This design was run with a modified .lib file in place of the original IHP SG13G2 PDK's. Gate delays, capacitances and power were changed (see the excerpt below), so these are not the results of the original IHP SG13G2. The PDK's .lef, .gds and wire RC files are unchanged.

`src/rtl/sram_port_arbiter.sv`:
```
// Two-requester arbiter for the single RW port of the sky130 32x256 SRAM macro.
// Build option: define SRAM_ARB_FIXED_PRIO_EN for fixed priority (requester 0 wins ties).
module sram_port_arbiter #(
    parameter int AW = 8,
    parameter int DW = 32,
    parameter int MW = DW / 8
) (
    input  logic              clk,
    input  logic              rst,
    input  logic [1:0]        req_valid,
    output logic [1:0]        req_ready,
    input  logic [1:0]        req_we,
    input  logic [2*AW-1:0]   req_addr,
    input  logic [2*MW-1:0]   req_wmask,
    input  logic [2*DW-1:0]   req_wdata,
    output logic [1:0]        rsp_valid,
    output logic [DW-1:0]     rsp_rdata,
    output logic              busy,
    output logic              sram_csb,
    output logic              sram_web,
    output logic [MW-1:0]     sram_wmask,
    output logic [AW-1:0]     sram_addr,
    output logic [DW-1:0]     sram_din,
    input  logic [DW-1:0]     sram_dout
);

    typedef enum logic [1:0] {
        IDLE    = 2'd0,
        ACCESS  = 2'd1,
        CAPTURE = 2'd2
    } state_t;

    state_t          state_q, state_d;
    logic            csb_q, csb_d;
    logic            web_q, web_d;
    logic [MW-1:0]   wmask_q, wmask_d;
    logic [AW-1:0]   addr_q, addr_d;
    logic [DW-1:0]   din_q, din_d;
    logic [1:0]      rsp_valid_q, rsp_valid_d;
    logic [DW-1:0]   rdata_q, rdata_d;
    logic            owner_q, owner_d;
    logic            rd_q, rd_d;
`ifndef SRAM_ARB_FIXED_PRIO_EN
    logic            last_grant_q, last_grant_d;
`endif

    logic [1:0]      grant;
    logic            sel;

    always_comb begin
`ifdef SRAM_ARB_FIXED_PRIO_EN
        if (req_valid[0])      grant = 2'b01;
        else if (req_valid[1]) grant = 2'b10;
        else                   grant = 2'b00;
`else
        case (req_valid)
            2'b11:   grant = last_grant_q ? 2'b01 : 2'b10;
            2'b01:   grant = 2'b01;
            2'b10:   grant = 2'b10;
            default: grant = 2'b00;
        endcase
`endif
        sel = grant[1];
    end

    always_comb begin
        state_d     = state_q;
        csb_d       = csb_q;
        web_d       = web_q;
        wmask_d     = wmask_q;
        addr_d      = addr_q;
        din_d       = din_q;
        rsp_valid_d = '0;
        rdata_d     = rdata_q;
        owner_d     = owner_q;
        rd_d        = rd_q;
`ifndef SRAM_ARB_FIXED_PRIO_EN
        last_grant_d = last_grant_q;
`endif
        case (state_q)
            IDLE: begin
                if (|grant) begin
                    addr_d  = sel ? req_addr[AW +: AW]   : req_addr[0 +: AW];
                    wmask_d = sel ? req_wmask[MW +: MW]  : req_wmask[0 +: MW];
                    din_d   = sel ? req_wdata[DW +: DW]  : req_wdata[0 +: DW];
                    web_d   = ~req_we[sel];
                    rd_d    = ~req_we[sel];
                    csb_d   = 1'b0;
                    owner_d = sel;
`ifndef SRAM_ARB_FIXED_PRIO_EN
                    last_grant_d = sel;
`endif
                    state_d = ACCESS;
                end
            end
            ACCESS: begin
                csb_d   = 1'b1;
                web_d   = 1'b1;
                state_d = CAPTURE;
            end
            CAPTURE: begin
                // Macro output is valid this cycle; write accesses leave rdata untouched.
                if (rd_q) rdata_d = sram_dout;
                rsp_valid_d[owner_q] = 1'b1;
                state_d = IDLE;
            end
            default: state_d = IDLE;
        endcase
    end

    always_ff @(posedge clk) begin
        if (rst) begin
            state_q     <= IDLE;
            csb_q       <= 1'b1;
            web_q       <= 1'b1;
            wmask_q     <= '0;
            addr_q      <= '0;
            din_q       <= '0;
            rsp_valid_q <= '0;
            rdata_q     <= '0;
            owner_q     <= 1'b0;
            rd_q        <= 1'b0;
`ifndef SRAM_ARB_FIXED_PRIO_EN
            last_grant_q <= 1'b1;
`endif
        end else begin
            state_q     <= state_d;
            csb_q       <= csb_d;
            web_q       <= web_d;
            wmask_q     <= wmask_d;
            addr_q      <= addr_d;
            din_q       <= din_d;
            rsp_valid_q <= rsp_valid_d;
            rdata_q     <= rdata_d;
            owner_q     <= owner_d;
            rd_q        <= rd_d;
`ifndef SRAM_ARB_FIXED_PRIO_EN
            last_grant_q <= last_grant_d;
`endif
        end
    end

    assign req_ready  = (state_q == IDLE) ? grant : 2'b00;
    assign busy       = (state_q != IDLE);
    assign rsp_valid  = rsp_valid_q;
    assign rsp_rdata  = rdata_q;
    assign sram_csb   = csb_q;
    assign sram_web   = web_q;
    assign sram_wmask = wmask_q;
    assign sram_addr  = addr_q;
    assign sram_din   = din_q;

endmodule

```
`config.mk`:
```
export PLATFORM = ihp-sg13g2
export DESIGN_NAME = sram_port_arbiter
export DESIGN_NICKNAME = d
export VERILOG_FILES = /design/src/rtl/sram_port_arbiter.sv
export SDC_FILE = /design/constraint.sdc
export NUM_CORES = 1
export LEC_CHECK = 0
export CAP_MARGIN = 20
export CORE_ASPECT_RATIO = 0.75
export CORE_UTILIZATION = 44
export DETAILED_ROUTE_END_ITERATION = 6
export DONT_BUFFER_PORTS = 1
export LIB_FILES = /design/modified/sg13g2_stdcell_typ_1p20V_25C.lib
export PLACE_DENSITY_LB_ADDON = 0.2
export SYNTH_ARGS = -nofsm -noshare
export SYNTH_HDL_FRONTEND = slang
export SYNTH_SLANG_ARGS = --single-unit
```
`constraint.sdc`:
```
create_clock -name clk -period 1 [get_ports clk]
set_input_delay 0.05 -clock clk [delete_from_list [all_inputs] [get_ports clk]]
set_output_delay 0.05 -clock clk [all_outputs]
set_load 0.03 [all_outputs]
```
`ihp-sg13g2_excerpts/config.mk`:
```
# From ihp-sg13g2/config.mk (excerpt)
# The design's config.mk overrides what is set with ?=.
export DONT_USE_CELLS += \
sg13g2_lgcp_1 \
sg13g2_sighold \
sg13g2_slgcp_1 \
sg13g2_dfrbp_2
export IO_PLACER_V ?= Metal2
export IO_PLACER_H ?= Metal3
export CORE_MARGIN ?= 17.5
export PLACE_DENSITY ?= 0.65
export MIN_ROUTING_LAYER    ?= Metal2
export MAX_ROUTING_LAYER    ?= Metal5
```
`ihp-sg13g2_excerpts/tech.lef`:
```
# From ihp-sg13g2/lef/sg13g2_tech.lef (excerpt)
LAYER Metal1
  TYPE ROUTING ;
  DIRECTION HORIZONTAL ;
  PITCH 0.42 ;
  WIDTH 0.16 ;
END Metal1
LAYER Metal2
  TYPE ROUTING ;
  DIRECTION VERTICAL ;
  PITCH 0.48 ;
  WIDTH 0.20 ;
END Metal2
LAYER Metal3
  TYPE ROUTING ;
  DIRECTION HORIZONTAL ;
  PITCH 0.42 ;
  WIDTH 0.20 ;
END Metal3
LAYER Metal4
  TYPE ROUTING ;
  DIRECTION VERTICAL ;
  PITCH 0.48 ;
  WIDTH 0.20 ;
END Metal4
LAYER Metal5
  TYPE ROUTING ;
  DIRECTION HORIZONTAL ;
  PITCH 0.42 ;
  WIDTH 0.20 ;
END Metal5
# From ihp-sg13g2/lef/sg13g2_stdcell.lef (excerpt)
SITE CoreSite
  CLASS CORE ;
  SIZE 0.48 BY 3.78 ;
END CoreSite
```
`ihp-sg13g2_excerpts/setRC.tcl`:
```
# From ihp-sg13g2/setRC.tcl (excerpt)
# Resistance in kohm and capacitance in pF, per um of wire. Final timing uses extracted values instead.
set_layer_rc -layer Metal2 -resistance 2.53519E-03 -capacitance 1.69121E-04
set_layer_rc -layer Metal3 -resistance 1.54329E-03 -capacitance 1.82832E-04
set_layer_rc -layer Metal4 -resistance 6.31424E-04 -capacitance 1.66454E-04
set_layer_rc -layer Metal5 -resistance 6.84051E-04 -capacitance 8.57431E-05
set_wire_rc -signal -resistance 2.07259E-03 -capacitance 1.73072E-04
set_wire_rc -clock -resistance 2.48603E-03 -capacitance 1.44812E-04
```
`ihp-sg13g2_excerpts/modified/cells.lib`:
```
/* modified .lib: these are not the original PDK's values */
/* An excerpt, not the whole library; the values are the modified ones that the flow read. Cells:
   for some kinds of gate, the type with the most total area after synthesis of run 1. Some cells of
   the worst setup path after synthesis of run 1 are included. Delay tables are given for some arcs
   of that path, cut to the rows and columns near its slews and loads. The other tables are samples,
   cut to their first index points. Other cells, attributes and tables are omitted. */
/* /design/modified/sg13g2_stdcell_typ_1p20V_25C.lib (modified) */
library (sg13g2_stdcell_typ_1p20V_25C) {
  delay_model : table_lookup;
  capacitive_load_unit (1,pf);
  leakage_power_unit : "1pW";
  time_unit : "1ns";
  voltage_unit : "1V";
  nom_voltage : 1.2;
  power_lut_template (POWER_7x7ds1) {
    variable_1 : input_transition_time;
    variable_2 : total_output_net_capacitance;
  }
  lu_table_template (TIMING_DELAY_7x7ds1) {
    variable_1 : input_net_transition;
    variable_2 : total_output_net_capacitance;
  }
  power_lut_template (passive_POWER_7x1ds1) {
    variable_1 : input_transition_time;
  }
  cell (sg13g2_a21oi_1) {
    area : 9.072;
    cell_leakage_power : 77.8444;
    pin (Y) {
      direction : "output";
      function : "!((A1*A2)+B1)";
      timing () {
        related_pin : "A1";
        timing_sense : negative_unate;
        timing_type : combinational;
        cell_fall (TIMING_DELAY_7x7ds1) {
          index_1 ("0.0186, 0.0966");
          index_2 ("0.001, 0.0234, 0.039");
          values ( \
            "0.0331692, 0.112793, 0.166575", \
            "0.0576514, 0.148081, 0.202348" \
          );
        }
      }
      internal_power () {
        related_pin : "B1";
        rise_power (POWER_7x7ds1) {
          index_1 ("0.0186, 0.0966");
          index_2 ("0.001, 0.0234");
          values ( \
            "0.00244731, 0.00293559", \
            "0.00238244, 0.00266401" \
          );
        }
      }
    }
    pin (A1) {
      direction : "input";
      capacitance : 0.00334545;
      rise_capacitance : 0.00331437;
      fall_capacitance : 0.00337653;
    }
    pin (A2) {
      direction : "input";
      capacitance : 0.00338493;
      rise_capacitance : 0.00343636;
      fall_capacitance : 0.00333351;
    }
    pin (B1) {
      direction : "input";
      capacitance : 0.0031949;
      rise_capacitance : 0.00327317;
      fall_capacitance : 0.00311665;
    }
  }
  cell (sg13g2_and2_1) {
    area : 9.072;
    cell_leakage_power : 77.0616;
    pin (X) {
      direction : "output";
      function : "(A*B)";
      timing () {
        related_pin : "A";
        timing_sense : positive_unate;
        timing_type : combinational;
        cell_rise (TIMING_DELAY_7x7ds1) {
          index_1 ("0.0186, 0.0966, 0.174");
          index_2 ("0.001, 0.0234, 0.039");
          values ( \
            "0.051712, 0.105364, 0.139452", \
            "0.07682, 0.131231, 0.16526", \
            "0.0932966, 0.148352, 0.182557" \
          );
        }
      }
    }
    pin (A) {
      direction : "input";
      capacitance : 0.00294937;
      rise_capacitance : 0.00295147;
      fall_capacitance : 0.00294726;
    }
    pin (B) {
      direction : "input";
      capacitance : 0.0029419;
      rise_capacitance : 0.00300382;
      fall_capacitance : 0.00287998;
    }
  }
  cell (sg13g2_buf_1) {
    area : 7.2576;
    cell_leakage_power : 73.9124;
    pin (X) {
      direction : "output";
      function : "A";
    }
    pin (A) {
      direction : "input";
      capacitance : 0.00239919;
      rise_capacitance : 0.00243029;
      fall_capacitance : 0.00236809;
    }
  }
  cell (sg13g2_buf_8) {
    area : 23.5872;
    pin (X) {
      direction : "output";
      function : "A";
      timing () {
        related_pin : "A";
        timing_sense : positive_unate;
        timing_type : combinational;
        cell_rise (TIMING_DELAY_7x7ds1) {
          index_1 ("0.0186, 0.0966");
          index_2 ("0.001, 0.1872");
          values ( \
            "0.0486072, 0.111979", \
            "0.0815003, 0.145895" \
          );
        }
      }
    }
    pin (A) {
      direction : "input";
      capacitance : 0.00907973;
      rise_capacitance : 0.00923138;
      fall_capacitance : 0.00892808;
    }
  }
  cell (sg13g2_dfrbpq_1) {
    area : 48.9888;
    cell_leakage_power : 285.889;
    pin (Q) {
      direction : "output";
      function : "IQ";
      timing () {
        related_pin : "CLK";
        timing_sense : non_unate;
        timing_type : rising_edge;
        cell_fall (TIMING_DELAY_7x7ds1) {
          index_1 ("0.0186, 0.0966");
          index_2 ("0.0234, 0.039");
          values ( \
            "0.171477, 0.199859", \
            "0.202419, 0.230914" \
          );
        }
      }
    }
    pin (CLK) {
      direction : "input";
      capacitance : 0.0034344;
      rise_capacitance : 0.00368199;
      fall_capacitance : 0.00314555;
      internal_power () {
        rise_power (passive_POWER_7x1ds1) {
          index_1 ("0.0186, 0.0966");
          values ( \
            "0.0152446, 0.0147115" \
          );
        }
      }
    }
    pin (D) {
      direction : "input";
      capacitance : 0.00176033;
      rise_capacitance : 0.00174782;
      fall_capacitance : 0.00177285;
    }
    pin (RESET_B) {
      direction : "input";
      capacitance : 0.00630746;
      rise_capacitance : 0.00631977;
      fall_capacitance : 0.00629719;
    }
    ff (IQ,IQN) {
      clear : "RESET_B'";
      clocked_on : "CLK";
      next_state : "D";
    }
  }
  cell (sg13g2_inv_1) {
    area : 5.4432;
    cell_leakage_power : 65.5233;
    pin (Y) {
      direction : "output";
      function : "!(A)";
    }
    pin (A) {
      direction : "input";
      capacitance : 0.00367034;
      rise_capacitance : 0.00373658;
      fall_capacitance : 0.00360411;
    }
  }
  cell (sg13g2_inv_2) {
    area : 7.2576;
    pin (Y) {
      direction : "output";
      function : "!(A)";
      timing () {
        related_pin : "A";
        timing_sense : negative_unate;
        timing_type : combinational;
        cell_fall (TIMING_DELAY_7x7ds1) {
          index_1 ("0.0966, 0.174");
          index_2 ("0.001, 0.0468");
          values ( \
            "0.0232683, 0.0797293", \
            "0.0292143, 0.102809" \
          );
        }
      }
    }
    pin (A) {
      direction : "input";
      capacitance : 0.00726385;
      rise_capacitance : 0.00739379;
      fall_capacitance : 0.00713389;
    }
  }
  cell (sg13g2_nand3b_1) {
    area : 12.7008;
    cell_leakage_power : 69.9525;
    pin (Y) {
      direction : "output";
      function : "!(!A_N*B*C)";
      timing () {
        related_pin : "A_N";
        timing_sense : positive_unate;
        timing_type : combinational;
        cell_rise (TIMING_DELAY_7x7ds1) {
          index_1 ("0.0186, 0.0966");
          index_2 ("0.001, 0.0234, 0.039");
          values ( \
            "0.034592, 0.075285, 0.102584", \
            "0.0556586, 0.0967504, 0.124142" \
          );
        }
      }
    }
    pin (A_N) {
      direction : "input";
      capacitance : 0.00211143;
      rise_capacitance : 0.00213989;
      fall_capacitance : 0.00208296;
    }
    pin (B) {
      direction : "input";
      capacitance : 0.00282444;
      rise_capacitance : 0.00292485;
      fall_capacitance : 0.00272401;
    }
    pin (C) {
      direction : "input";
      capacitance : 0.00284035;
      rise_capacitance : 0.00295559;
      fall_capacitance : 0.0027251;
    }
  }
  cell (sg13g2_nor2_2) {
    area : 10.8864;
    cell_leakage_power : 169.178;
    pin (Y) {
      direction : "output";
      function : "!(A+B)";
      timing () {
        related_pin : "A";
        timing_sense : negative_unate;
        timing_type : combinational;
        cell_rise (TIMING_DELAY_7x7ds1) {
          index_1 ("0.0186, 0.0966");
          index_2 ("0.001, 0.0234");
          values ( \
            "0.036637, 0.0987688", \
            "0.0583371, 0.127315" \
          );
        }
      }
    }
    pin (A) {
      direction : "input";
      capacitance : 0.00702202;
      rise_capacitance : 0.0069667;
      fall_capacitance : 0.00707734;
    }
    pin (B) {
      direction : "input";
      capacitance : 0.00678123;
      rise_capacitance : 0.00695886;
      fall_capacitance : 0.00660359;
    }
  }
  cell (sg13g2_o21ai_1) {
    area : 9.072;
    cell_leakage_power : 100.046;
    pin (Y) {
      direction : "output";
      function : "!((A1+A2)*B1)";
      timing () {
        related_pin : "A1";
        timing_sense : negative_unate;
        timing_type : combinational;
        cell_rise (TIMING_DELAY_7x7ds1) {
          index_1 ("0.0186, 0.0966");
          index_2 ("0.001, 0.0234");
          values ( \
            "0.0474575, 0.158775", \
            "0.0676973, 0.181783" \
          );
        }
      }
      internal_power () {
        related_pin : "B1";
        rise_power (POWER_7x7ds1) {
          index_1 ("0.0186, 0.0966");
          index_2 ("0.001, 0.0234, 0.039");
          values ( \
            "0.0022785, 0.00296946, 0.0029592", \
            "0.00207216, 0.00265191, 0.00270434" \
          );
        }
      }
    }
    pin (A1) {
      direction : "input";
      capacitance : 0.00404586;
      rise_capacitance : 0.00415702;
      fall_capacitance : 0.0039347;
    }
    pin (A2) {
      direction : "input";
      capacitance : 0.00400872;
      rise_capacitance : 0.00423305;
      fall_capacitance : 0.00378439;
    }
    pin (B1) {
      direction : "input";
      capacitance : 0.00385156;
      rise_capacitance : 0.00395954;
      fall_capacitance : 0.00374357;
    }
  }
  cell (sg13g2_or2_1) {
    area : 9.072;
    cell_leakage_power : 78.1286;
    pin (X) {
      direction : "output";
      function : "(A+B)";
      timing () {
        related_pin : "A";
        timing_sense : positive_unate;
        timing_type : combinational;
        cell_rise (TIMING_DELAY_7x7ds1) {
          index_1 ("0.0186, 0.0966, 0.174");
          index_2 ("0.001, 0.0234, 0.039");
          values ( \
            "0.064258, 0.139469, 0.188982", \
            "0.106625, 0.182432, 0.232006", \
            "0.133947, 0.210745, 0.260272" \
          );
        }
      }
    }
    pin (A) {
      direction : "input";
      capacitance : 0.00311063;
      rise_capacitance : 0.00309872;
      fall_capacitance : 0.00312252;
    }
    pin (B) {
      direction : "input";
      capacitance : 0.00289437;
      rise_capacitance : 0.00295969;
      fall_capacitance : 0.00282904;
    }
  }
  cell (sg13g2_tiehi) {
    area : 7.2576;
    cell_leakage_power : 45.8722;
    pin (L_HI) {
      direction : "output";
      function : "1";
    }
  }
}
```
The following results are with the modified .lib, not the original.
=== Cells and area after synthesis of run 1, for the excerpt's cell types ===
{| class="wikitable"
|+ Instances and area
! library cell !! count !! area (µm²)
|-
| dfrbpq_1 || 85 || 4,164.0
|-
| o21ai_1 || 91 || 825.6
|-
| a21oi_1 || 78 || 707.6
|-
| nand3b_1 || 45 || 571.5
|-
| buf_1 || 23 || 166.9
|-
| buf_8 || 6 || 141.5
|-
| nor2_2 || 4 || 43.5
|-
| inv_1 || 4 || 21.8
|-
| and2_1 || 2 || 18.1
|-
| or2_1 || 1 || 9.1
|-
| inv_2 || 1 || 7.3
|-
| tiehi || 1 || 7.3
|-
| other types (11) || 97 || 811.0
|-
| total || 438 || 7,495.2
|}

=== Worst setup path after synthesis of run 1, arc by arc ===
Ideal clock, no wire load.

* Path kind: reg2reg
* Clock arrival at the launching flip-flop: 0.0000 ns

{| class="wikitable"
|+ Arcs
! library cell !! pins !! edge in and out !! input slew (ns) !! load (pF) !! cell delay (ns) !! output arrival (ns)
|-
| dfrbpq_1 || CLK->Q || rise->fall || 0.0000 || 0.0235 || 0.1643 || 0.1643
|-
| nor2_2 || A->Y || fall->rise || 0.0648 || 0.0231 || 0.1148 || 0.2792
|-
| inv_2 || A->Y || rise->fall || 0.1059 || 0.0371 || 0.0701 || 0.3492
|-
| nor2_2 || A->Y || fall->rise || 0.0519 || 0.0092 || 0.0698 || 0.4190
|-
| buf_8 || A->X || rise->rise || 0.0543 || 0.0676 || 0.0865 || 0.5055
|-
| buf_16 || A->X || rise->rise || 0.0416 || 0.0460 || 0.0662 || 0.5717
|-
| buf_8 || A->X || rise->rise || 0.0230 || 0.0331 || 0.0614 || 0.6331
|-
| a21oi_1 || A1->Y || rise->fall || 0.0262 || 0.0018 || 0.0383 || 0.6714
|}

* Arrival: 0.6714 ns
* Required time: 0.9004 ns
* Slack: 0.2290 ns

The following results are with the modified .lib, not the original.
==> impl_summary.log, run 1 <==
INFO  metric run_status = finished with violations
INFO  metric violations = negative hold slack, max-fanout violations
INFO  metric n_antenna_cell = 0
INFO  metric initial_antenna_violation_count = 0
INFO  metric std_cell_rows = 29
INFO  metric yosysSeqAreaShare = 0.5556
INFO  metric wl_per_cell = 30.85 um
INFO  metric hold_path.class = in2reg
INFO  metric drc = 0
INFO  metric timing_worst_slew_pin_value = 0.6041 ns
INFO  metric finish.instance_area = 11,270 um^2
INFO  metric antenna_violating_nets_post_route = 0
INFO  metric route.vias.total = 4,107
INFO  metric grt_start_max_net_pins = 50
INFO  metric syn_area_per_cell = ~17 um^2
INFO  metric cts.path.max_buffers = 2
INFO  metric synth_cell_types = 23
INFO  metric final_max_slew_viol_count = 0
INFO  metric cts_max_level = 4
INFO  metric dpl.cell_count = 533
INFO  metric initial_core_util = 0.4551
INFO  metric final.min_clock_period = between 0.9 and 1 ns
INFO  metric taps = 0
INFO  metric placed_area = 8161 um^2
INFO  metric worst_setup_path_start_kind = input port
INFO  metric place.gp.congestion = 0.5761
INFO  metric top_level_ports = 209
INFO  metric crit_path_end_kind = flop
INFO  metric post_route_cells_drive_above_1_share = 0.07102
INFO  metric core = 16,470 um^2
INFO  metric synth_cells = 438
INFO  metric first_iter_violations = 288
INFO  metric relSlewSlack = 0.7591
INFO  metric cellLeakagePower = 0.3179 uW
INFO  metric worst_min_delay_path_startpoint = req_wdata[36]
INFO  metric globalRouteTotalUtil = 0.1004
INFO  metric dp.final_hpwl = 13.85 mm
INFO  metric setup_viol = 0
INFO  metric fin_hold_ws = -0.01284 ns
INFO  metric crit_start = req_valid[1]
INFO  metric fmax = 1061 MHz
INFO  metric max_fanout_violation_count = 2
INFO  metric r2r_start = last_grant_q
INFO  metric grt-ovfl-total = 0
INFO  metric cellPowerDensity = 1075 nW/um^2
INFO  metric cts_setup_buffers = 0
INFO  metric worst-endpoint-arrival = 1.10 ns
INFO  metric synthesis.yosys.warnings = 1
INFO  metric non_filler_cells_final = 704
INFO  metric final_cell_mix = dlygate4sd3_1, o21ai_1, dfrbpq_1, tiehi, a21oi_1
INFO  metric worst-path-max-fanout = 33
INFO  metric worst_skew = between 0.01 and 0.015 ns
INFO  metric die_w = 185.7 um
INFO  metric fin_total_pwr = 12,110 uW
INFO  metric data_required_time_at_the_worst_endpoint = 1.16 ns
INFO  metric cts.root.buffer_cell = buf_8
INFO  metric min_period_over_period = 0.9423
INFO  metric die_height = 148.0 um
INFO  metric fin_tns_setup = 0 ns
INFO  metric totalWireLength = 21.72 mm
INFO  metric synth.cell_area = 7495 um^2
INFO  metric routed_via_density = 5.834
INFO  metric cts_made_buffers = 17
INFO  metric grt_pass1_wl = 30.28 mm
INFO  metric design.die.area = 27,490 um^2
INFO  metric commonest_non_fill_non_tap_cell_in_the_layout = dlygate4sd3_1
INFO  metric final-hold-violation-count = 3
INFO  metric ys_ff_latch = 85
INFO  metric port_buffers = 0
INFO  metric worstSetupPathType = in2reg
INFO  metric cts_tree = built
INFO  metric max-vdd-ir-drop = ~15,000 uV
INFO  metric dr.pass1.iters = 4
INFO  metric num-nets-final = 821
INFO  metric first_global_vias = 3,936
INFO  metric numClockSinks = 85
INFO  metric area_delta_synth_final = 50.33%
INFO  metric clk-insertion-delay-late = 0.27 ns
INFO  metric cts.clk_slew.worst_paths = approximately 0.02 ns
INFO  metric maxCapViolCount = 0
-- logic make-up after synthesis --
| logic type | count (synthesis) | synth area share |
|---|---|---|
| flip-flops | 85 | 0.5556 |
| AO/OA/AOI/OAI | 171 | 0.2074 |
| buffers and inverters | 46 | 0.06730 |
| other | 1 | 0.0009683 |
| AND/OR/NAND/NOR | 135 | 0.1687 |
-- cell usage after synthesis (all sizes together) --
cell	count	area, um^2
o21ai	91	825.6
dfrbpq	85	4164
a21oi	78	707.6
nand2	69	500.8
nand3b	45	571.5
buf	41	475.4
nor2	9	79.83
inv	5	29.03
nand2b	3	27.22
a22oi	2	21.70
and2	2	18.14
nand3	2	18.14
nor3	2	18.14
and3	1	12.70
nor2b	1	9.072
or2	1	9.072
tiehi	1	7.258
-- worst paths after layout --
kind	depth (start not counted)	slack, ns	end
worst min-delay path	3	-0.01	sram_din[4]
worst min register to register	2	0.24	rd_q
worst max register to register	6	0.07	sram_din[31]
worst max-delay path	4	0.06	rd_q
-- sequential cells by signal, summed over array words and instances (netlist names), 2 cells and up --
signal and flops:
sram_din 32, sram_addr 8, rsp_rdata 32, state_q 2, sram_wmask 4, rsp_valid 2
-- metal layers --
metal / global-route usage / wire, um / share of wire
Metal2: 0.2627 / 11840 / 0.55
Metal3: 0.1508 / 9147 / 0.42
Metal4: 0 / 729 / 0.034
Metal5: 0 / 0 / 0
-- timing repair --
| item | in CTS | in global routing |
|---|---|---|
| pin swaps | 0 | 0 |
| hold endpoints to repair | 85 | 40 |
| gates resized for setup | 1 | 2 |
| hold buffers | 113 | 25 |
| setup endpoints to repair | 1 | 2 |
-- report_power, final --
part | total [uW] | internal [uW] | switching, uW
Sequential | 7100 | 6760 | 346
Combinational | 1140 | 633 | 503
Clock | 3880 | 2620 | 1260
-- area by class of cell --
| type | count | area, um^2 |
|---|---|---|
| tie cells | 85 | 616.9 |
| clock inverters | 11 | 59.88 |
| flip-flops and latches | 85 | 4164 |
| multi-input cells | 306 | 2825 |
| clock buffers | 17 | 749.3 |
| repair buffers | 195 | 2823 |
| inverters | 5 | 29.03 |
| fillers | 725 | 5202 |
-- metrics by stage --
| stage | util | worst slack (ns) |
|---|---|---|
| 5_1_grt | 0.6841 | -0.003167 |
| 2_1_floorplan | - | 0.2291 |
| 6_report | 0.6841 | 0.05771 |
| 3_3_place_gp | 0.4955 | 0.1360 |
| 3_5_place_dp | 0.4955 | 0.1189 |
| 4_1_cts | 0.6569 | 0.02886 |
-- critical path, stage by stage --
cell and delay, ns:
dlygate4sd3_1 0.72, a21oi_1 0.18, nand3b_1 0.09, a21oi_1 0.05
Power figures use the tool's default switching activity.
==> inputs of run 2 (changes only) <==
--- a/config.mk
+++ b/config.mk
@@ -11,7 +11,6 @@
 export DETAILED_ROUTE_END_ITERATION = 6
 export DONT_BUFFER_PORTS = 1
 export LIB_FILES = /design/modified/sg13g2_stdcell_typ_1p20V_25C.lib
-export PLACE_DENSITY_LB_ADDON = 0.2
 export SYNTH_ARGS = -nofsm -noshare
 export SYNTH_HDL_FRONTEND = slang
 export SYNTH_SLANG_ARGS = --single-unit
==> constraint.sdc (replaced) <==
create_clock -name clk -period 1 [get_ports clk]
set_input_delay 0.2 -clock clk [delete_from_list [all_inputs] [get_ports clk]]
set_output_delay 0.2 -clock clk [all_outputs]
set_load 0.1 [all_outputs]
The following results are with the modified .lib, not the original.
==> impl_summary.log, run 2 (same netlist as run 1, synthesis figures left out) <==
INFO  metric design.die.area = 27,490 um^2 (unchanged)
INFO  metric totalWireLength = 17.74 mm (was 21.72 mm)
INFO  metric grt-ovfl-total = 0 (unchanged)
INFO  metric initial_core_util = 0.4551 (unchanged)
INFO  metric unrepaired_setup_endpoints_after_global_routing = true
INFO  metric register_area = 4168 um^2 (was 4164 um^2)
INFO  metric numClockSinks = 85 (unchanged)
INFO  metric max-vdd-ir-drop = 12,260 uV (was 15,050 uV)
INFO  metric top_level_ports = 209 (unchanged)
INFO  metric worst-endpoint-arrival = 0.76 ns (was 1.10 ns)
INFO  metric die_height = 148.0 um (unchanged)
INFO  metric wl_per_cell = 28.25 um (was 30.85 um)
INFO  metric cts_tree = built (unchanged)
INFO  metric first_iter_violations = 146 (was 288)
INFO  metric cts.root.buffer_cell = buf_8 (unchanged)
INFO  metric run_status = finished with violations (unchanged)
INFO  metric num-nets-final = 745 (was 821)
INFO  metric worst-path-max-fanout = 2 (was 33)
INFO  metric metal4WireLength = 162 um (was 729 um)
INFO  metric n_antenna_cell = 0 (unchanged)
INFO  metric crit_path_end_kind = output pin (was flop)
INFO  metric port_buffers = 0 (unchanged)
INFO  metric worst_setup_path_start_kind = flop (was input port)
INFO  metric grt_pass1_wl = 26.11 mm (was 30.28 mm)
INFO  metric grt_start_max_net_pins = 50 (unchanged)
INFO  metric fmax = 1047 MHz (was 1061 MHz)
INFO  metric max_fanout_violation_count = 1 (was 2)
INFO  metric dp.final_hpwl = 14.18 mm (was 13.85 mm)
INFO  metric fin_tns_setup = 0 ns (unchanged)
INFO  metric dr.pass1.iters = 4 (unchanged)
INFO  metric maxCapViolCount = 0 (unchanged)
INFO  metric core = 16,470 um^2 (unchanged)
INFO  metric final-hold-violation-count = 0 (was 3)
INFO  metric critPathSlowestCell = buf_2 (was dlygate4sd3_1)
INFO  metric cts_made_buffers = 17 (unchanged)
INFO  metric largest_stage_delay_on_the_critical_path = 0.16 ns (was 0.72 ns)
INFO  metric globalRouteTotalUtil = 0.08546 (was 0.1004)
INFO  metric fillCellCount = 898 (was 725)
INFO  metric post_route_cells_drive_above_1_share = 0.1847 (was 0.07102)
INFO  metric crit_path_cell_trace = nor2_2 -> buf_1 -> inv_2 -> buf_2 (was dlygate4sd3_1 -> a21oi_1 -> nand3b_1 -> a21oi_1)
INFO  metric data_required_time_at_the_worst_endpoint = 0.80 ns (was 1.16 ns)
INFO  metric worst-r2r-cell-count = 6 (unchanged)
INFO  metric commonest_non_fill_non_tap_cell_in_the_layout = o21ai_1 (was dlygate4sd3_1)
INFO  metric worstSetupPathType = reg2out (was in2reg)
INFO  metric setup_viol = 0 (unchanged)
INFO  metric violations = max-fanout violations (was negative hold slack, max-fanout violations)
INFO  metric fin_hold_ws = 0.02338 ns (was -0.01284 ns)
INFO  metric worstHoldPathCells = 2 (was 3)
INFO  metric final_cell_mix = o21ai_1, tiehi, dfrbpq_1, a21oi_1, buf_2 (was dlygate4sd3_1, o21ai_1, dfrbpq_1, tiehi, a21oi_1)
INFO  metric cellPowerDensity = 1283 nW/um^2 (was 1075 nW/um^2)
INFO  metric multi_input_comb_area = 2830 um^2 (was 2825 um^2)
INFO  metric die_w = 185.7 um (unchanged)
INFO  metric final.min_clock_period = 0.9551 ns (was 0.9423 ns)
INFO  metric antenna_violating_nets_post_route = 0 (unchanged)
INFO  metric cts_max_level = 4 (unchanged)
INFO  metric drc = 0 (unchanged)
INFO  metric route.layer.metal2.wl = 9.714 mm (was 11.84 mm)
INFO  metric taps = 0 (unchanged)
INFO  metric clk-insertion-delay-late = 0.26 ns (was 0.27 ns)
INFO  metric routed_via_density = 5.685 (was 5.834)
INFO  metric cts.path.max_buffers = 2 (unchanged)
INFO  metric min_period_over_period = 0.9551 (was 0.9423)
INFO  metric first_global_vias = 3,632 (was 3,936)
INFO  metric hold_path.class = in2reg (unchanged)
INFO  metric worst_skew = 0.006365 ns (was 0.01148 ns)
INFO  metric timing_worst_slew_pin_value = 0.3749 ns (was 0.6041 ns)
INFO  metric final_max_slew_viol_count = 0 (unchanged)
INFO  metric cts.clk_slew.worst_paths = 0.02 ns (about the same)
INFO  metric cellLeakagePower = 0.3613 uW (was 0.3179 uW)
INFO  metric route.metal3.wl = 7.864 mm (was 9.147 mm)
INFO  metric place.gp.congestion = 0.5866 (was 0.5761)
INFO  metric route.vias.total = 3,570 (was 4,107)
INFO  metric std_cell_rows = 29 (unchanged)
INFO  metric relSlewSlack = 0.8505 (was 0.7591)
INFO  metric initial_antenna_violation_count = 0 (unchanged)
INFO  metric area_delta_synth_final = 29.10% (was 50.33%)
run 2: changes by cell type in the layout (fill, tap and decap cells not counted), moves of 2 or more:
cell	change
buf_1	-3
buf_2	+57
buf_8	+4
dfrbpq_1	-2
dfrbpq_2	+2
dlygate4sd3_1	-135
run 2: layout make-up:
class                      instances  area share
clock buffer                      17     0.07744
sequential                        85      0.4307
inverter                           5    0.003000
clock inverter                    11    0.006188
timing repair buffer             119      0.1264
tie                               85     0.06375
multi-input combinational        306      0.2925
run 2: worst max-delay path, delay by kind of cell, from the launching register on:
family                 cells  cell delay (ns)
buffers and inverters      3             0.26
and+or+nand+nor            1             0.07
DFF                        1             0.15
run 2: what timing repair did:
action	4_1_cts	5_1_grt
pin swaps	2	3
setup buffers	4	1
hold buffers	2	1
gates resized for setup	7	7
endpoints found under the hold margin	36	1
endpoints found under the setup margin	2	34
run 2: through the flow:
| step | cell area [um^2] | power (uW) | util | std cells | worst slack (ns) |
|---|---|---|---|---|---|
| 5_1_grt | 9676 | 12730 | 0.5875 | 628 | -0.006229 |
| 3_5_place_dp | 8691 | 8564 | 0.5277 | 586 | 0.04275 |
| 3_3_place_gp | 8691 | 8541 | 0.5277 | 586 | 0.08539 |
| 4_1_cts | 9596 | 12480 | 0.5827 | 620 | 0.01343 |
| 6_report | 9676 | 12410 | 0.5875 | 628 | 0.04490 |
| 2_1_floorplan | 8109 | 8278 | - | 522 | 0.01874 |
run 2: per-layer routing:
layer   vias to the layer above  GRT usage  share of wire
Metal3                       43     0.1355           0.44
Metal4                        0          0         0.0091
Metal2                     1648     0.2144           0.55
Metal1                     1879          -              -
Metal5                        -          0              0
run 2: report_power, final:
group / total, uW / switching (uW) / internal, uW
sequential: 6880 / 124 / 6750
clock: 3830 / 1220 / 2610
combinational: 1700 / 1240 / 459
run 2: final timing paths:
check          startpoint      endpoint  slack, ns
max            state_q[1]          busy       0.04
min          sram_dout[5]  rsp_rdata[5]       0.02
max reg2reg    state_q[1]  rsp_rdata[3]       0.08
min reg2reg       owner_q  rsp_valid[0]       0.23
==> inputs of run 3 (changes only) <==
==> constraint.sdc (replaced) <==
create_clock -name clk -period 0.85 [get_ports clk]
set_input_delay 0.17 -clock clk [delete_from_list [all_inputs] [get_ports clk]]
set_output_delay 0.17 -clock clk [all_outputs]
set_load 0.1 [all_outputs]
The following results are with the modified .lib, not the original.
==> impl_summary.log, run 3 (same netlist as run 1, synthesis figures left out) <==
INFO  metric run_status = finished with violations (unchanged)
INFO  metric violations = max-fanout violations, negative setup slack (was max-fanout violations)
INFO  metric worst-r2r-cell-count = 8 (was 6)
INFO  metric post_route_cells_drive_above_1_share = 0.3045 (was 0.1847)
INFO  metric routed_via_density = 5.558 (was 5.685)
INFO  metric timing_worst_slew_pin_value = 0.2205 ns (was 0.3749 ns)
INFO  metric worst_min_delay_path_startpoint = sram_dout[31] (was sram_dout[5])
INFO  metric cp-endpoint = rsp_rdata[3] (was busy)
INFO  metric numClockSinks = 85 (unchanged)
INFO  metric commonest_non_fill_non_tap_cell_in_the_layout = buf_2 (was o21ai_1)
INFO  metric antenna_violating_nets_post_route = 0 (unchanged)
INFO  metric final.min_clock_period = 0.9213 ns
INFO  metric regToRegSetupSlack = -0.07 ns (was 0.08 ns)
INFO  metric grt_start_max_net_pins = 50 (unchanged)
INFO  metric fin_ws = -0.07129 ns (was 0.04490 ns)
INFO  metric worst_setup_path_start_kind = flop (unchanged)
INFO  metric largest_stage_delay_on_the_critical_path = 0.21 ns (was 0.16 ns)
INFO  metric placed_area = 9096 um^2 (was 8691 um^2)
INFO  metric globalRouteTotalUtil = 0.09014 (was 0.08546)
INFO  metric dp.final_hpwl = 14.41 mm (was 14.18 mm)
INFO  metric cts.clk_slew.worst_paths = 0.02 ns (about the same)
INFO  metric initial_core_util = 0.4551 (unchanged)
INFO  metric taps = 0 (unchanged)
INFO  metric wl_per_cell = 27.85 um (was 28.25 um)
INFO  metric worstSetupPathType = reg2reg (was reg2out)
INFO  metric r2r-end = rsp_rdata[3] (unchanged)
INFO  metric finish.instance_area = 11,330 um^2 (was 9676 um^2)
INFO  metric port_buffers = 0 (unchanged)
INFO  metric cts.path.max_buffers = 2 (unchanged)
INFO  metric pwr-share-clk = 0.303 (was 0.309)
INFO  metric die_w = 185.7 um (unchanged)
INFO  metric place.gp.congestion = 0.5809 (was 0.5866)
INFO  metric crit_path_cell_trace = buf_1 -> buf_2 -> nand2b_2 -> or2_2 -> buf_8 -> buf_16 -> nand2_1 -> a21oi_1 (was nor2_2 -> buf_1 -> inv_2 -> buf_2)
INFO  metric area_delta_synth_final = 51.10% (was 29.10%)
INFO  metric grt_pass1_wl = 27.92 mm (was 26.11 mm)
INFO  metric worst-path-buf-inv = 4 (was 3)
INFO  metric first_global_vias = 3,933 (was 3,632)
INFO  metric fmax = 1085 MHz
INFO  metric crit_path_end_kind = flop (was output pin)
INFO  metric initial_antenna_violation_count = 0 (unchanged)
INFO  metric utilization = 0.6877 (was 0.5875)
INFO  metric core = 16,470 um^2 (unchanged)
INFO  metric totalWireLength = 19.66 mm (was 17.74 mm)
INFO  metric first_iter_violations = 164 (was 146)
INFO  metric crit_start = state_q[0] (was state_q[1])
INFO  metric min_period_over_period = 1.084
INFO  metric n_antenna_cell = 0 (unchanged)
INFO  metric setup_viol = 28 (was 0)
INFO  metric cellInternalPower = 11,820 uW (was 9827 uW)
INFO  metric worst-path-max-fanout = 8 (was 2)
INFO  metric cts_max_level = 4 (unchanged)
INFO  metric std_cell_rows = 29 (unchanged)
INFO  metric grt-ovfl-total = 0 (unchanged)
INFO  metric max-vdd-ir-drop = 19,910 uV (was 12,260 uV)
INFO  metric route.vias.total = 3,924 (was 3,570)
INFO  metric cts_made_buffers = 17 (unchanged)
INFO  metric critPathSlowestCell = or2_2 (was buf_2)
INFO  metric top_level_ports = 209 (unchanged)
INFO  metric cellLeakagePower = 0.3087 uW (was 0.3613 uW)
INFO  metric clk-insertion-delay-late = 0.26 ns (about the same)
INFO  metric cpLargestDelayFamily = simple AND/OR/NAND/NOR gates (was buffers and inverters)
INFO  metric power_frac_comb = 0.159 (was 0.137)
INFO  metric die_height = 148.0 um (unchanged)
INFO  metric final_cell_mix = buf_2, o21ai_1, tiehi, dfrbpq_1, a21oi_1 (was o21ai_1, tiehi, dfrbpq_1, a21oi_1, buf_2)
INFO  metric maxCapViolCount = 0 (unchanged)
INFO  metric cts.root.buffer_cell = buf_8 (unchanged)
INFO  metric unrepaired_setup_endpoints_after_global_routing = true (unchanged)
INFO  metric crit_cells = 8 (was 4)
INFO  metric dr.pass1.iters = 4 (unchanged)
INFO  metric data_required_time_at_the_worst_endpoint = 1.01 ns (was 0.80 ns)
INFO  metric worst-endpoint-arrival = 1.08 ns (was 0.76 ns)
INFO  metric cellPowerDensity = 1321 nW/um^2 (was 1283 nW/um^2)
INFO  metric design.die.area = 27,490 um^2 (unchanged)
INFO  metric drc = 0 (unchanged)
INFO  metric total_switching_power = 3140 uW (was 2583 uW)
INFO  metric final-hold-violation-count = 0 (unchanged)
INFO  metric r2r_start = state_q[0] (was state_q[1])
INFO  metric cts_tree = built (unchanged)
INFO  metric worst_skew = 0.006912 ns (was 0.006365 ns)
INFO  metric num-nets-final = 823 (was 745)
INFO  metric power.sequential.fraction = 0.538 (was 0.554)
INFO  metric fin_tns_setup = -1.176 ns (was 0 ns)
INFO  metric hold_path.class = in2reg (unchanged)
INFO  metric max_fanout_violation_count = 1 (unchanged)
INFO  metric switching_share = 0.2099 (was 0.2082)
INFO  metric final_max_slew_viol_count = 0 (unchanged)
INFO  metric relSlewSlack = 0.9121 (was 0.8505)
## run 3: changes by cell type in the layout (fill, tap and decap cells not counted), moves of 3 or more
cell and delta:
dlygate4sd3_1 +30, a21oi_1 -26, a21oi_2 +26, nand2_1 -25, nand2_2 +25, buf_2 +21
buf_8 +19, buf_16 +6, buf_1 +3
## run 3: worst min path at each step
stage | slack [ns] | endpoint | cells after the start
2_1_floorplan | 0.21 | rsp_valid[0] | 1
3_3_place_gp | 0.22 | rsp_rdata[30] | 2
3_5_place_dp | 0.22 | rsp_rdata[20] | 2
4_1_cts | 0.008 | rsp_rdata[31] | 2
5_1_grt | 0.01 | rsp_rdata[31] | 2
6_report | 0.01 | rsp_rdata[31] | 2
## run 3: layer usage
metal | GRT usage | wire, um | share of wire | up-vias
Metal5 | 0 | 12 | 0.00061 | -
Metal4 | 0 | 391 | 0.020 | 4
Metal3 | 0.1390 | 8062 | 0.41 | 118
Metal2 | 0.2310 | 11200 | 0.57 | 1769
Metal1 | - | - | - | 2033
## run 3: power groups by stage
stage | clock network [uW] | logic (uW) | registers [uW]
after floorplan | 0 | 764 | 8980
after global placement | 0 | 2020 | 8090
after detailed placement | 0 | 2040 | 8110
after CTS | 4590 | 2200 | 8050
after global routing | 4740 | 2500 | 8070
final | 4530 | 2380 | 8050
## run 3: cell type report
class                   instances  area [um^2]
repair buffers                197         2631
fillers                       765         5144
clock buffers                  17        749.3
flip-flops and latches         85         4169
tie cells                      85        616.9
inverters                       5        29.03
multi-input cells             306         3070
clock inverters                11        59.88
## run 3: worst reg2reg max path, stage delays in order, from the launching register on
cell and delay, ns:
dfrbpq_2 0.15, buf_1 0.06, buf_2 0.06, nand2b_2 0.07
or2_2 0.21, buf_8 0.11, buf_16 0.07, nand2_1 0.03
a21oi_1 0.05
## run 3: what timing repair did
| item | CTS | global route |
|---|---|---|
| gates resized for setup | 10 | 97 |
| hold buffers | 33 | 1 |
| pin swaps | 3 | 29 |
| hold endpoints to repair | 38 | 1 |
| setup endpoints to repair | 2 | 64 |
| setup buffers | 8 | 12 |
## run 3: metrics by stage
step / setup WS, ns / instances / total power, uW / hold WS, ns
2_1_floorplan: -0.002856 / 522 / 9740 / 0.2131
3_3_place_gp: 0.05039 / 620 / 10110 / 0.2216
3_5_place_dp: 0.01264 / 620 / 10140 / 0.2244
4_1_cts: -0.08701 / 689 / 14840 / 0.007845
5_1_grt: -0.1207 / 706 / 15310 / 0.01146
6_report: -0.07129 / 706 / 14960 / 0.01044
